$ cat src/rtl/serial_pkg.sv
// Shared definitions for the serial transmitter and its matching receiver.
// Holds the frame state encoding and the line levels used on the wire.
// No logic; imported by every serial block.
package serial_pkg;

    // Frame sequencing states, 3-bit encoding shared with the receiver.
    typedef enum logic [2:0] {
        IDLE   = 3'd0,
        START  = 3'd1,
        DATA   = 3'd2,
        PARITY = 3'd3,
        STOP   = 3'd4
    } state_e;

    // Line levels: the line rests high and each frame opens with a low start bit.
    localparam logic LINE_IDLE = 1'b1;
    localparam logic START_LVL = 1'b0;

endpackage

$ cat src/rtl/serial_tx_bit_timer.sv
// Purpose: modulo-CLKS_PER_BIT bit-period counter; tick marks the last clock of a bit.
// Latency: tick is decoded combinationally from the registered count.
// Backpressure: none; clr holds the count at zero.
// Ports: clk, rstn (async active-low), clr (sync clear), tick (terminal count),
//        cnt (current position within the bit period).
module bit_timer #(
    parameter int CLKS_PER_BIT = 16,
    parameter int CNT_W        = $clog2(CLKS_PER_BIT)
) (
    input  logic             clk,
    input  logic             rstn,
    input  logic             clr,
    output logic             tick,
    output logic [CNT_W-1:0] cnt
);

    localparam logic [CNT_W-1:0] LAST = CNT_W'(CLKS_PER_BIT - 1);

    logic [CNT_W-1:0] cnt_q;
    logic [CNT_W-1:0] cnt_d;

    always_comb begin
        cnt_d = cnt_q + 1'b1;
        if (clr || (cnt_q == LAST)) begin
            cnt_d = '0;
        end
    end

    always_ff @(posedge clk or negedge rstn) begin
        if (!rstn) begin
            cnt_q <= '0;
        end else begin
            cnt_q <= cnt_d;
        end
    end

    assign tick = (cnt_q == LAST);
    assign cnt  = cnt_q;

endmodule

$ cat src/rtl/serial_tx.sv
// Purpose: frame transmitter: start, DATA_W bits LSB first, optional even parity, stop.
// Latency: tx leaves idle on the clock after acceptance; a frame is (2+DATA_W+PARITY_EN)*CLKS_PER_BIT clocks.
// Backpressure: in_ready only in IDLE; in_valid while busy is ignored, not queued.
// Ports: clk, rstn (async active-low), in_data/in_valid/in_ready (word handshake),
//        tx (registered serial line), busy (frame in progress), done (last stop clock).
module serial_tx
    import serial_pkg::*;
#(
    parameter int DATA_W       = 8,
    parameter int CLKS_PER_BIT = 16,
    parameter bit PARITY_EN    = 1'b0
) (
    input  logic              clk,
    input  logic              rstn,
    input  logic [DATA_W-1:0] in_data,
    input  logic              in_valid,
    output logic              in_ready,
    output logic              tx,
    output logic              busy,
    output logic              done
);

    localparam int CNT_W = $clog2(CLKS_PER_BIT);
    localparam int IDX_W = $clog2(DATA_W + 1);
    localparam logic [IDX_W-1:0] LAST_IDX = IDX_W'(DATA_W - 1);
    // done is registered, so it is armed one clock before the stop bit's final clock.
    localparam logic [CNT_W-1:0] DONE_CNT = CNT_W'(CLKS_PER_BIT - 2);

    state_e            state_q, state_d;
    logic [DATA_W-1:0] shift_q, shift_d;
    logic [IDX_W-1:0]  idx_q, idx_d;
    logic              par_q, par_d;
    logic              tx_q, tx_d;
    logic              busy_q, busy_d;
    logic              done_q, done_d;

    logic              accept;
    logic              tick;
    logic [CNT_W-1:0]  cnt;

    // Timer sits at zero while idle, so the first START clock is count 0.
    bit_timer #(
        .CLKS_PER_BIT (CLKS_PER_BIT),
        .CNT_W        (CNT_W)
    ) u_bit_timer (
        .clk  (clk),
        .rstn (rstn),
        .clr  (state_q == IDLE),
        .tick (tick),
        .cnt  (cnt)
    );

    assign in_ready = (state_q == IDLE);
    assign accept   = in_valid && in_ready;

    always_comb begin
        state_d = state_q;
        shift_d = shift_q;
        idx_d   = idx_q;
        par_d   = par_q;

        case (state_q)
            IDLE: begin
                if (accept) begin
                    state_d = START;
                    shift_d = in_data;
                    par_d   = ^in_data;   // parity of the captured word
                    idx_d   = '0;
                end
            end
            START: begin
                if (tick) state_d = DATA;
            end
            DATA: begin
                if (tick) begin
                    shift_d = shift_q >> 1;
                    if (idx_q == LAST_IDX) begin
                        idx_d   = '0;
                        state_d = PARITY_EN ? PARITY : STOP;
                    end else begin
                        idx_d = idx_q + 1'b1;
                    end
                end
            end
            PARITY: begin
                if (tick) state_d = STOP;
            end
            STOP: begin
                if (tick) state_d = IDLE;
            end
            default: state_d = IDLE;
        endcase

        // Line level follows the state being entered so tx changes on the bit boundary.
        case (state_d)
            START:   tx_d = START_LVL;
            DATA:    tx_d = shift_d[0];
            PARITY:  tx_d = par_q;
            default: tx_d = LINE_IDLE;
        endcase

        busy_d = (state_d != IDLE);
        done_d = (state_q == STOP) && (cnt == DONE_CNT);
    end

    always_ff @(posedge clk or negedge rstn) begin
        if (!rstn) begin
            state_q <= IDLE;
            shift_q <= '0;
            idx_q   <= '0;
            par_q   <= 1'b0;
            tx_q    <= LINE_IDLE;
            busy_q  <= 1'b0;
            done_q  <= 1'b0;
        end else begin
            state_q <= state_d;
            shift_q <= shift_d;
            idx_q   <= idx_d;
            par_q   <= par_d;
            tx_q    <= tx_d;
            busy_q  <= busy_d;
            done_q  <= done_d;
        end
    end

    assign tx   = tx_q;
    assign busy = busy_q;
    assign done = done_q;

endmodule

$ cat config.mk
export PLATFORM = ihp-sg13g2
export DESIGN_NAME = serial_tx
export DESIGN_NICKNAME = d
export VERILOG_FILES = /design/src/rtl/serial_pkg.sv /design/src/rtl/serial_tx_bit_timer.sv /design/src/rtl/serial_tx.sv
export SDC_FILE = /design/constraint.sdc
export NUM_CORES = 1
export LEC_CHECK = 0
export BUFFER_PORTS_ARGS = -buffer_cell sg13g2_buf_2
export CORE_AREA = 18 18 81 84
export CTS_CLUSTER_SIZE = 4
export DETAILED_ROUTE_END_ITERATION = 10
export DIE_AREA = 0 0 99 102
export PLACE_DENSITY = 0.78
export SETUP_SLACK_MARGIN = 0.1
export SYNTH_ARGS = -nofsm -noshare
export SYNTH_HDL_FRONTEND = slang
export SYNTH_SLANG_ARGS = --single-unit
$ cat constraint.sdc
create_clock -name clk -period 1.43 [get_ports clk]
set_input_delay 0.429 -clock clk [delete_from_list [all_inputs] [get_ports clk]]
set_output_delay 0.429 -clock clk [all_outputs]
set_load 0.03 [all_outputs]
Yosys cells after proc, flatten, opt, wreduce, memory -nomap -nowiden
Cells that the tools add are included.
- flip-flop bits (word level): 23
- bits of input ports: 11
- word-level logic and storage cells: 48
- add/subtract/negate cells: 2
- eq/ne operators: 12
- mux-type cells: 16
- reductions and logical operators: 9
- operator list (kind ; number):
    3-bit 2-to-1 mux ; 6
    4-bit 2-to-1 mux ; 4
    8-bit 2-to-1 mux ; 2
    8-bit case mux with 2 select lines ; 1
    3-bit case mux with 5 select lines ; 1
    3-bit by 2-bit == test with 1-bit output (second input constant) ; 4
    4-bit by 1-bit adder with 4-bit output (second input constant) ; 2
    4-bit == test (second input constant) ; 2
    4-bit case mux with 2 select lines ; 1
    8-bit XOR reduction ; 1
    3-bit by 1-bit == test with 1-bit output (second input constant) ; 2
    4-bit by 3-bit == test with 1-bit output (second input constant) ; 1
    3-bit == test (second input constant) ; 1
    3-bit zero test ; 1
    1-bit case mux with 3 select lines ; 1
    3-bit AND reduction ; 1
    3-bit nonzero test ; 1
    1-bit logical AND ; 2
    2-bit by 1-bit != test with 1-bit output (second input constant) ; 1
    2-bit != test (second input constant) ; 1
    2-bit AND reduction ; 1
    2-bit nonzero test ; 1
    1-bit logical OR ; 1

Logic depth before layout (Yosys ltp)
Gate-level depths: netlist of run 1.
- word-level depth: 6
- mapped depth: 6
- mapped depth without buffers: 5

Modules after synthesis
From an unflattened synthesis of run 1, not the netlist that was laid out.
- cells, all modules: 120
- area total of the unflattened synthesis: 2066.2 µm²
- modules (own cells, without submodules) (module ; times used ; cells an instance ; area each (µm²) ; sequential area each (µm²)):
    serial_tx ; 1 ; 105 ; 1768.7 ; 930.8
    bit_timer ; 1 ; 15 ; 297.6 ; 196.0

Worst setup path before layout of run 1
Ideal clock, no wire load.
- path kind: input to register
- from: input port in_valid
- to: register shift_q[7]
- data arrival time: 1.063 ns
- slack: 0.248 ns
- stages on the path: 6
- buffers on the path: 1
- path through: nor2b_1 -> and2_1 -> buf_1 -> nor2_2 -> a22oi_1 -> inv_1
- longest elaborated chain between the ends: 3
- ends and longest elaborated chain (item ; line ; source):
    from (decl) ; serial_tx.sv:16 ; input logic in_valid,
    1-bit logical AND ; serial_tx.sv:54 ; assign accept = in_valid && in_ready;
    2-bit by 1-bit != test with 1-bit output (no source line) ; -- ;
    3-bit AND reduction (no source line) ; -- ;
    to (signal assigned) ; serial_tx.sv:117 ; shift_q <= shift_d;
    to (decl) ; serial_tx.sv:30 ; logic [DATA_W-1:0] shift_q, shift_d;
Every way passes these cells.
A chain may end at the register's enable or synchronous reset.

Worst setup path in the final report of run 1
- from: register state_q[2]
- to: output port in_ready
- longest elaborated chain between the ends: 1
- ends and longest elaborated chain (item ; line ; source):
    from (decl) ; serial_tx.sv:29 ; state_e state_q, state_d;
    from (signal assigned) ; serial_tx.sv:116 ; state_q <= state_d;
    3-bit zero test ; serial_tx.sv:53 ; assign in_ready = (state_q == IDLE);
    to (decl) ; serial_tx.sv:17 ; output logic in_ready,
Every way passes these cells.

==> results of run 1 <==
[cell usage after synthesis, drive strengths merged]
| cell type | number |
|---|---|
| dfrbpq | 23 |
| nand2 | 21 |
| nor2 | 9 |
| xnor2 | 9 |
| a22oi | 8 |
| inv | 7 |
| o21ai | 7 |
| nor3 | 4 |
| a21oi | 3 |
| nand2b | 3 |
| xor2 | 3 |
| a221oi | 2 |
| and2 | 2 |
| buf | 2 |
| nand3 | 2 |
| nor2b | 2 |
| nor4 | 2 |
| mux2 | 1 |
| nand4 | 1 |
| or2 | 1 |
| or3 | 1 |
[worst max-delay path by stage]
| stage | start | end | slack [ns] |
|---|---|---|---|
| 2_1_floorplan | in_valid | shift_q[7] | 0.25 |
| 3_3_place_gp | in_valid | tx | 0.17 |
| 3_5_place_dp | in_valid | tx | 0.13 |
| 4_1_cts | state_q[0] | in_ready | 0.22 |
| 5_1_grt | state_q[1] | tx | 0.11 |
| 6_report | state_q[2] | in_ready | 0.22 |
[area by class of cell]
| type | count | area, um^2 | area share |
|---|---|---|---|
| clock inverters | 1 | 5.44 | 0.00243 |
| multi-input cells | 81 | 806 | 0.360 |
| clock buffers | 5 | 45.4 | 0.0203 |
| flip-flops and latches | 23 | 1130 | 0.504 |
| repair buffers | 26 | 214 | 0.0957 |
| inverters | 7 | 38.1 | 0.0170 |
[routing by layer]
metal | global-route usage | vias up | part of all wire
Metal2 | 0.109 | 416 | 0.50
Metal4 | 0 | 2 | 0.020
Metal5 | 0 | - | 0.0013
Metal1 | - | 463 | -
Metal3 | 0.0829 | 18 | 0.48
[through the flow]
stage          hold WS [ns]  instances  power (mW)
2_1_floorplan         0.249        113       0.869
3_5_place_dp          0.265        135       0.894
3_3_place_gp          0.265        135       0.892
5_1_grt               0.310        143        1.12
4_1_cts               0.288        141        1.09
6_report              0.281        143        1.08
[worst max-delay path: stages (launching register included)]
cell and delay (ns):
dfrbpq_1 0.25, nor3_1 0.17, buf_2 0.16
[logic make-up after synthesis]
logic type,count (synthesis)
xor gates and xnor gates,12
DFF,23
buffers and inverters,9
and+or+nand+nor,48
AOI/OAI and AO/OA,20
muxes,1
[registers in the layout, summed over array words and instances (netlist names)]
signal	flops
busy	1
done	1
idx_q	4
par_q	1
shift_q	8
state_q	3
tx	1
u_bit_timer.cnt	4
[where the power goes]
| part | switching, mW | total, mW | internal [mW] |
|---|---|---|---|
| Clock | 0.130 | 0.202 | 0.0720 |
| Sequential | 0 | 0.837 | 0.837 |
| Combinational | 0.0236 | 0.0429 | 0.0193 |
| Total | 0.153 | 1.08 | 0.928 |
[timing repair]
item | in CTS | in global routing
resized for setup | 0 | 2
endpoints found under the setup margin | 0 | 1
setup buffers | 0 | 2
==> impl_results.md, run 1 <==
- First-pass GRT wire length: 5130 um
- N_diodes: 0
- Simple-Gate Fraction of Synth Area: 0.202
- DRT iter0 DRCs: 86
- Vias per cell: 6.29
- GPL Wtd Cong: 0.497
- Vias in the first global route: 909
- Post-Route WL: 3000 um
- Power Dens Cells: 483 nW/um^2
- Clock transition at path regs: 0.06 ns
- CTS Buf Count: 5
- Hold_buf cts: 0
- Post-synthesis xor/xnor area fraction: 0.0879
- Hold Path Depth: 2
- Synth area leader: dfrbpq_1
- Largest family of logic cells by synthesized area: simple AND/OR/NAND/NOR gates
- Leak: 120 nW
- DR vias: 899
- WS Path Type: register to primary output
- Die extent in x: 99 um
- Setup TNS: 0 ns
- Max-fanout violation count: 0
- Final ANT Viol Nets: 0
- # Taps: 0
- Max FO, Critical Path: 8
- Final core utilization: 0.558
- Metal3 Routed Length: 1440 um
- Hold endpoint: idx_q[3]
- Place WS: 0.130 ns
- CTS tree: built
- Area Growth Syn to Fin: 12.9%
- Status: completed
- YS warnings: 1
- Hold Path Class: register to register
- Crit path required time: 1.00 ns
- WL Metal2: 1490 um
- Die area: 10100 um^2
- Max-cap viol count: 0
- Reg-to-reg endpoint: tx
- Design Area, Final: 2240 um^2
- Startpoint Class: register
- Compound-cell area share of the yosys netlist: 0.104
- H-tree depth: 2
- Most frequent cells in the layout: 22 x dfrbpq_1, 21 x nand2_1, 19 x buf_2
- Synth Instances: 113
- CP Data Arrival Time: 0.78 ns
- Period minus WS final: 1.21 ns
- Flop-to-flop setup slack: 0.24 ns
- Clk sink count: 23
- Cell variety after synth: 24
- Starting Density: 0.494
- Root Driver: buf_2
- Clock Skew: 0.00287 ns
- Fill cells: 230
- Hpwl dp: 2280 um
- Row count: 17
- Slew Limit Fails: 0
- Ports: 15
- Port bufs: 14
- Synth top area cells: dfrbpq_1 57%, nand2_1 7.7%, xnor2_1 6.6%, a22oi_1 4.4%, o21ai_1 3.2%
- Core outline area: 4010 um^2
- Final setup viols: 0
- Seq/Total Area, Yosys: 0.569
- Placed inst area: 2160 um^2
- Post-DR wirelength/cell: 21.0 um
- Hold Violations, Final: 0
- Share of cells above drive strength 1: 0.161
- Clock buffer depth: 2
- Worst Tran Pin Value: 0.225 ns
- Final WS setup: 0.222 ns
- Gr usage total: 0.0474
- Worst-Skew Late Latency: 0.20 ns
- Post-synthesis mux area share: 0.00916
- Fin crit share: 0.845
- Yosys reg bits: 23
- Synthesized cell area: 1980 um^2
- FF-to-FF path depth: 5
- Worst Min Path Start: idx_q[3]
- DR DRC count: 0
- Nets: 155
- Synth top area share: 0.569
- Syn nets: 124
- Initial antenna violation count: 0
- Slew headroom: 0.910
- CP endpoint kind: primary output
- Worst vdd ir: 2.94 mV
- Wire length on Metal4: 60 um
- Critical R2R Launch: state_q[2]
- Commonest non-fill, non-tap cell in the layout: dfrbpq_1
- Total grt overflow: 0
- Largest net degree at the start of global routing: 9
- Syn_area_per_cell: 17.5 um^2
- RSZ-0062 raised after global routing: no
- Achievable Freq: 828 MHz
- DIE HEIGHT: 102 um
- DRT Pass-1 Iters: 4
No activity file was read; power rests on OpenSTA's default activity.
==> inputs of run 2 (changes only) <==
--- a/config.mk
+++ b/config.mk
@@ -5,12 +5,12 @@
 export SDC_FILE = /design/constraint.sdc
 export NUM_CORES = 1
 export LEC_CHECK = 0
+export ABC_AREA = 1
 export BUFFER_PORTS_ARGS = -buffer_cell sg13g2_buf_2
-export CORE_AREA = 18 18 81 84
+export CORE_UTILIZATION = 51
 export CTS_CLUSTER_SIZE = 4
 export DETAILED_ROUTE_END_ITERATION = 10
-export DIE_AREA = 0 0 99 102
-export PLACE_DENSITY = 0.78
+export PLACE_DENSITY = 0.81
 export SETUP_SLACK_MARGIN = 0.1
 export SYNTH_ARGS = -nofsm -noshare
 export SYNTH_HDL_FRONTEND = slang
==> constraint.sdc (replaced) <==
create_clock -name clk -period 1 [get_ports clk]
set_input_delay 0.3 -clock clk [delete_from_list [all_inputs] [get_ports clk]]
set_output_delay 0.3 -clock clk [all_outputs]
set_load 0.03 [all_outputs]
==> run 2 against run 1 <==
- power rose to 2.9 times the previous value
- register-to-register slack worse by 0.19 ns
- sequential power up 130%
- flip-flop and latch count unchanged
- design area up 20%
- combinational power rose to 21 times the previous value
- critical path depth unchanged
- worst setup slack worse by 0.18 ns
- cell count up 31%
- synthesized area up 6.9%
- global-route usage up 0.73 points
- critical path type unchanged
==> impl_results.md, run 2 <==
- Status: completed
- Root Driver: buf_2
- Count leader, synth: nand2_1
- Post-DR wirelength/cell: 20.1 um
- Post-route insts no fill: 187
- Synth top area cells: dfrbpq_1 53%, nand2_1 14%, nor2_1 4.8%, nand3_1 3.9%, xnor2_1 3.4%
- Initial antenna violation count: 0
- Synth area leader: dfrbpq_1
- Gr usage total: 0.0546
- Die extent in x: 99.4 um
- Clock buffer depth: 2
- Hold Violations, Final: 0
- Crit path required time: 0.70 ns
- H-tree depth: 2
- Synth top cells by count: 40 x nand2_1, 23 x dfrbpq_1, 14 x nor2_1
- Worst-Skew Late Latency: 0.20 ns
- DRT iter0 DRCs: 142
- Top reg by flops: shift_q
- Max reg flops: 8
- Core outline area: 3860 um^2
- Yosys reg bits: 23
- Worst Tran Pin Value: 0.156 ns
- Fin crit share: 0.962
- DR DRC count: 0
- Area Growth Syn to Fin: 26.5%
- DIE HEIGHT: 99.4 um
- Hold_buf cts: 0
- Starting Density: 0.548
- Post-Route WL: 3750 um
- Wire length on Metal4: 320 um
- CTS Buf Count: 5
- Achievable Freq: 1040 MHz
- Metal3 Routed Length: 1460 um
- Leak: 94.1 nW
- Slew headroom: 0.938
- Total grt overflow: 0
- Final ANT Viol Nets: 0
- Synth Flop Type: dfrbpq_1
- YS warnings: 1
- Vias in the first global route: 997
- WL Metal2: 1970 um
- Clk sink count: 23
- Placed cell count: 161
- Commonest non-fill, non-tap cell in the layout: nand2_1
- Slew Limit Fails: 0
- Synthesized cell area: 2120 um^2
- Die area: 9890 um^2
- Hold Path Class: input port to register
- Worst vdd ir: 8.02 mV
- Power Dens Cells: 1160 nW/um^2
- Syn_area_per_cell: 15.2 um^2
- Share of cells above drive strength 1: 0.332
- Period minus WS final: 0.962 ns
- Clock Skew: 0.00850 ns
- Max FO, Critical Path: 3
- N_diodes: 0
- Synth Instances: 139
- Final core utilization: 0.694
- Startpoint Class: register
- Cell variety after synth: 22
- Port bufs: 14
- Fill cells: 176
- Largest net degree at the start of global routing: 9
- Clock transition at path regs: 0.07 ns
- Hold Slack: 0.275 ns
- Row count: 16
- RSZ-0062 raised after global routing: yes
- Nets: 197
- First-pass GRT wire length: 5700 um
- Vias per cell: 5.55
- Syn nets: 150
- Placed inst area: 2310 um^2
- Synth top area share: 0.532
- Design Area, Final: 2680 um^2
- Most frequent cells in the layout: 28 x nand2_1, 22 x buf_2, 21 x buf_1
- Ports: 15
- Final total power: 3.11 mW
- CP endpoint kind: primary output
- Final setup viols: 0
- # Taps: 0
- GPL Wtd Cong: 0.510
- WS Path Type: register to primary output
- Seq/Total Area, Yosys: 0.532
- Max-cap viol count: 0
- Hpwl dp: 2590 um
- CTS tree: built
- DR vias: 1037
- Max-fanout violation count: 0
- DRT Pass-1 Iters: 4
- CP Data Arrival Time: 0.66 ns
## run 2: cell count changes after synthesis, sizes merged, moves of 4 or more
cell and delta:
a22oi -7, inv +7, nand2 +23, nand3 +7
nor2 +7, nor2b +4, o21ai -5, xnor2 -4
## run 2: logic make-up (layout without fill, tap and decap cells)
logic type / Yosys count / count (layout) / synth area share
buffers and inverters: 15 / 63 / 0.0411
AO/OA/AOI/OAI: 6 / 6 / 0.0265
XOR/XNOR: 9 / 9 / 0.0617
AND/OR/NAND/NOR: 86 / 86 / 0.338
flip-flops: 23 / 23 / 0.532
## run 2: timing repair
| action | 4_1_cts | 5_1_grt |
|---|---|---|
| resized for setup | 14 | 19 |
| endpoints found under the hold margin | 0 | 0 |
| pin swaps | 3 | 7 |
| setup buffers | 12 | 6 |
| setup endpoints to repair | 13 | 18 |
## run 2: worst paths after layout
| path | startpoint | endpoint | slack [ns] | cells past startpoint |
|---|---|---|---|---|
| setup / recovery | state_q[1] | in_ready | 0.04 | 2 |
| hold / removal | in_data[7] | shift_q[7] | 0.28 | 3 |
| setup reg to reg | state_q[1] | idx_q[2] | 0.05 | 7 |
| hold reg to reg | idx_q[1] | idx_q[1] | 0.30 | 2 |
| max in group asynchronous | rstn | busy | 0.46 | 2 |
| min in group asynchronous | rstn | shift_q[5] | 0.33 | 1 |
## run 2: per-layer routing
metal / vias up / track usage / share of wire
Metal1: 545 / - / -
Metal2: 448 / 0.147 / 0.52
Metal3: 44 / 0.0797 / 0.39
Metal4: 0 / 0 / 0.085
Metal5: - / 0 / 0
## run 2: where the power goes
group	internal, mW	switching (mW)
Combinational	0.439	0.464
Clock	0.125	0.190
Sequential	1.75	0.138
## run 2: layout make-up
class	count	area (um^2)	share of cell area
inverter	14	90.7	0.0339
clock buffer	7	59.9	0.0224
sequential	23	1140	0.425
clock inverter	1	5.44	0.00203
multi-input combinational	101	974	0.364
timing repair buffer	41	410	0.153
## run 2: critical path, cell delays in order, from the launching register on
cell	delay (ns)
dfrbpq_2	0.22
nor3_2	0.13
buf_8	0.11
## run 2: stage by stage
step | setup TNS, ns | worst slack, ns
finish | 0 | 0.0381
global route | -0.0599 | -0.0262
CTS | 0 | 0.0402
detailed placement | -0.0109 | -0.0109
global placement | 0 | 0.0143
floorplan | 0 | 0.0385
==> inputs of run 3 (changes only) <==
--- a/config.mk
+++ b/config.mk
@@ -5,13 +5,14 @@
 export SDC_FILE = /design/constraint.sdc
 export NUM_CORES = 1
 export LEC_CHECK = 0
-export ABC_AREA = 1
 export BUFFER_PORTS_ARGS = -buffer_cell sg13g2_buf_2
-export CORE_UTILIZATION = 51
+export CORE_UTILIZATION = 50
 export CTS_CLUSTER_SIZE = 4
 export DETAILED_ROUTE_END_ITERATION = 10
-export PLACE_DENSITY = 0.81
+export GPL_ROUTABILITY_DRIVEN = 0
+export PLACE_DENSITY = 0.8
 export SETUP_SLACK_MARGIN = 0.1
+export SLEW_MARGIN = 20
 export SYNTH_ARGS = -nofsm -noshare
 export SYNTH_HDL_FRONTEND = slang
 export SYNTH_SLANG_ARGS = --single-unit
==> run 3 against run 2 <==
- the run now ends with negative setup slack unresolved
- register-to-register slack lost 0.15 ns
- wire length shrank 6.6%
- combinational power shrank 93%
- cell count shrank 8.0%
- flip-flop and latch count is the same
- critical path type is now register to register
==> impl_results.md, run 3 (synthesis results as in run 1) <==
- Fin crit share: 1.10
- Commonest non-fill, non-tap cell in the layout: buf_2
- DR DRC count: 0
- Core outline area: 3770 um^2
- CP endpoint kind: register
- Vias in the first global route: 1013
- Largest net degree at the start of global routing: 9
- Post-DR wirelength/cell: 20.4 um
- Startpoint Class: register
- Crit path required time: 1.05 ns
- Hold Path Class: register to register
- Slew headroom: 0.924
- Power Dens Cells: 610 nW/um^2
- Post-Route WL: 3500 um
- Critical Path Stages: 5
- Total grt overflow: 0
- Leak: 91.0 nW
- First-pass GRT wire length: 5780 um
- Max reg flops: 8
- Die area: 9590 um^2
- Worst Tran Pin Value: 0.192 ns
- Max-cap viol count: 0
- CTS tree: built
- Comb pwr share: 0.041
- Clock buffer depth: 2
- H-tree depth: 2
- Hold Path Depth: 2
- Max-fanout violation count: 0
- Slowest CP cell: dfrbpq_2
- P_sw: 0.230 mW
- Violated checks: negative setup slack
- Vias per cell: 5.77
- Achievable Freq: 905 MHz
- # Taps: 0
- Clk sink count: 23
- Net Sw Frac: 0.145
- Worst vdd ir: 5.31 mV
- Die extent in x: 98.0 um
- DIE HEIGHT: 98.0 um
- RSZ-0062 raised after global routing: yes
- Hold_buf cts: 0
- Initial antenna violation count: 0
- Cell mode on critical path: a221oi_1
- Final core utilization: 0.687
- Period minus WS final: 1.10 ns
- Share of cells above drive strength 1: 0.314
- Max FO, Critical Path: 2
- Gr usage total: 0.0558
- DR vias: 993
- Clock power share: 0.203
- CP Data Arrival Time: 1.16 ns
- Final WS setup: -0.105 ns
- Hpwl dp: 2480 um
- CP Buf/Inv Count: 0
- Place WS: -0.151 ns
- Clock Skew: 0.0118 ns
- Final setup viols: 13
- Root Driver: buf_2
- Hold Violations, Final: 0
- CP max stage delay: 0.20 ns
- Crit-path cells: nand4_1, or3_1, a221oi_1, o21ai_1, a221oi_1
- Area Growth Syn to Fin: 30.9%
- CTS Buf Count: 5
- DRT iter0 DRCs: 38
- Ports: 15
- Top reg by flops: shift_q
- N_diodes: 0
- Internal: 1.35 mW
- WS Path Type: register to register
- Clock transition at path regs: 0.06 ns
- Most frequent cells in the layout: 31 x buf_2, 24 x buf_1, 17 x nand2_1
- DRT Pass-1 Iters: 4
- Status: complete, but fails checks
- Port bufs: 14
- Nets: 182
- Cell family with most CP delay: compound AO/OA/AOI/OAI gates
- Starting Density: 0.525
- Worst-Skew Late Latency: 0.20 ns
- FF-to-FF path depth: 5
- Final ANT Viol Nets: 0
- Seq pwr share: 0.756
- Row count: 16
- Slew Limit Fails: 0
run 3: final cells by class:
type / instances / area, um^2
clock buffer: 7 / 59.9
sequential: 23 / 1140
multi-input combinational: 81 / 846
timing repair buffer: 53 / 504
fill: 180 / 1180
inverter: 7 / 38.1
clock inverter: 1 / 5.44
run 3: power by group through the flow:
stage / registers, mW / logic, mW / clock network [mW]
global route: 1.19 / 0.0717 / 0.369
global placement: 1.22 / 0.0600 / 0
CTS: 1.20 / 0.0644 / 0.326
floorplan: 1.22 / 0.0250 / 0
finish: 1.20 / 0.0643 / 0.322
detailed placement: 1.22 / 0.0623 / 0
run 3: stage by stage:
step	hold WS (ns)	cells	power [mW]	instance area (um^2)	setup TNS, ns
3_5_place_dp	0.265	154	1.28	2330	-0.720
2_1_floorplan	0.249	113	1.24	2000	-0.133
6_report	0.281	172	1.58	2590	-0.442
4_1_cts	0.283	165	1.59	2470	-0.149
5_1_grt	0.282	172	1.63	2590	-1.63
3_3_place_gp	0.261	154	1.28	2330	-0.383
run 3: repair_timing:
item | in CTS | in global routing
resized for setup | 12 | 15
setup endpoints to repair | 16 | 17
cloned | 0 | 0
setup buffers | 3 | 7
pin swaps | 8 | 10
run 3: path summary, 6_finish.rpt:
path | startpoint | end | slack [ns]
setup reg to reg | u_bit_timer.cnt[1] | tx | -0.10
setup / recovery | u_bit_timer.cnt[1] | tx | -0.10
hold reg to reg | idx_q[3] | idx_q[3] | 0.28
max in group asynchronous | rstn | tx | 0.47
hold / removal | idx_q[3] | idx_q[3] | 0.28
min in group asynchronous | rstn | shift_q[6] | 0.33
run 3: tightest hold or removal path, cell delays in order (launching register included):
cell,delay [ns]
dfrbpq_1,0.19
nand2_1,0.04
a21oi_1,0.03
run 3: per-layer routing:
metal | global-route usage | vias up | wire length (um)
Metal1 | - | 516 | -
Metal2 | 0.146 | 455 | 1860
Metal3 | 0.0851 | 22 | 1550
Metal4 | 0 | 0 | 100
Metal5 | 0 | - | 0
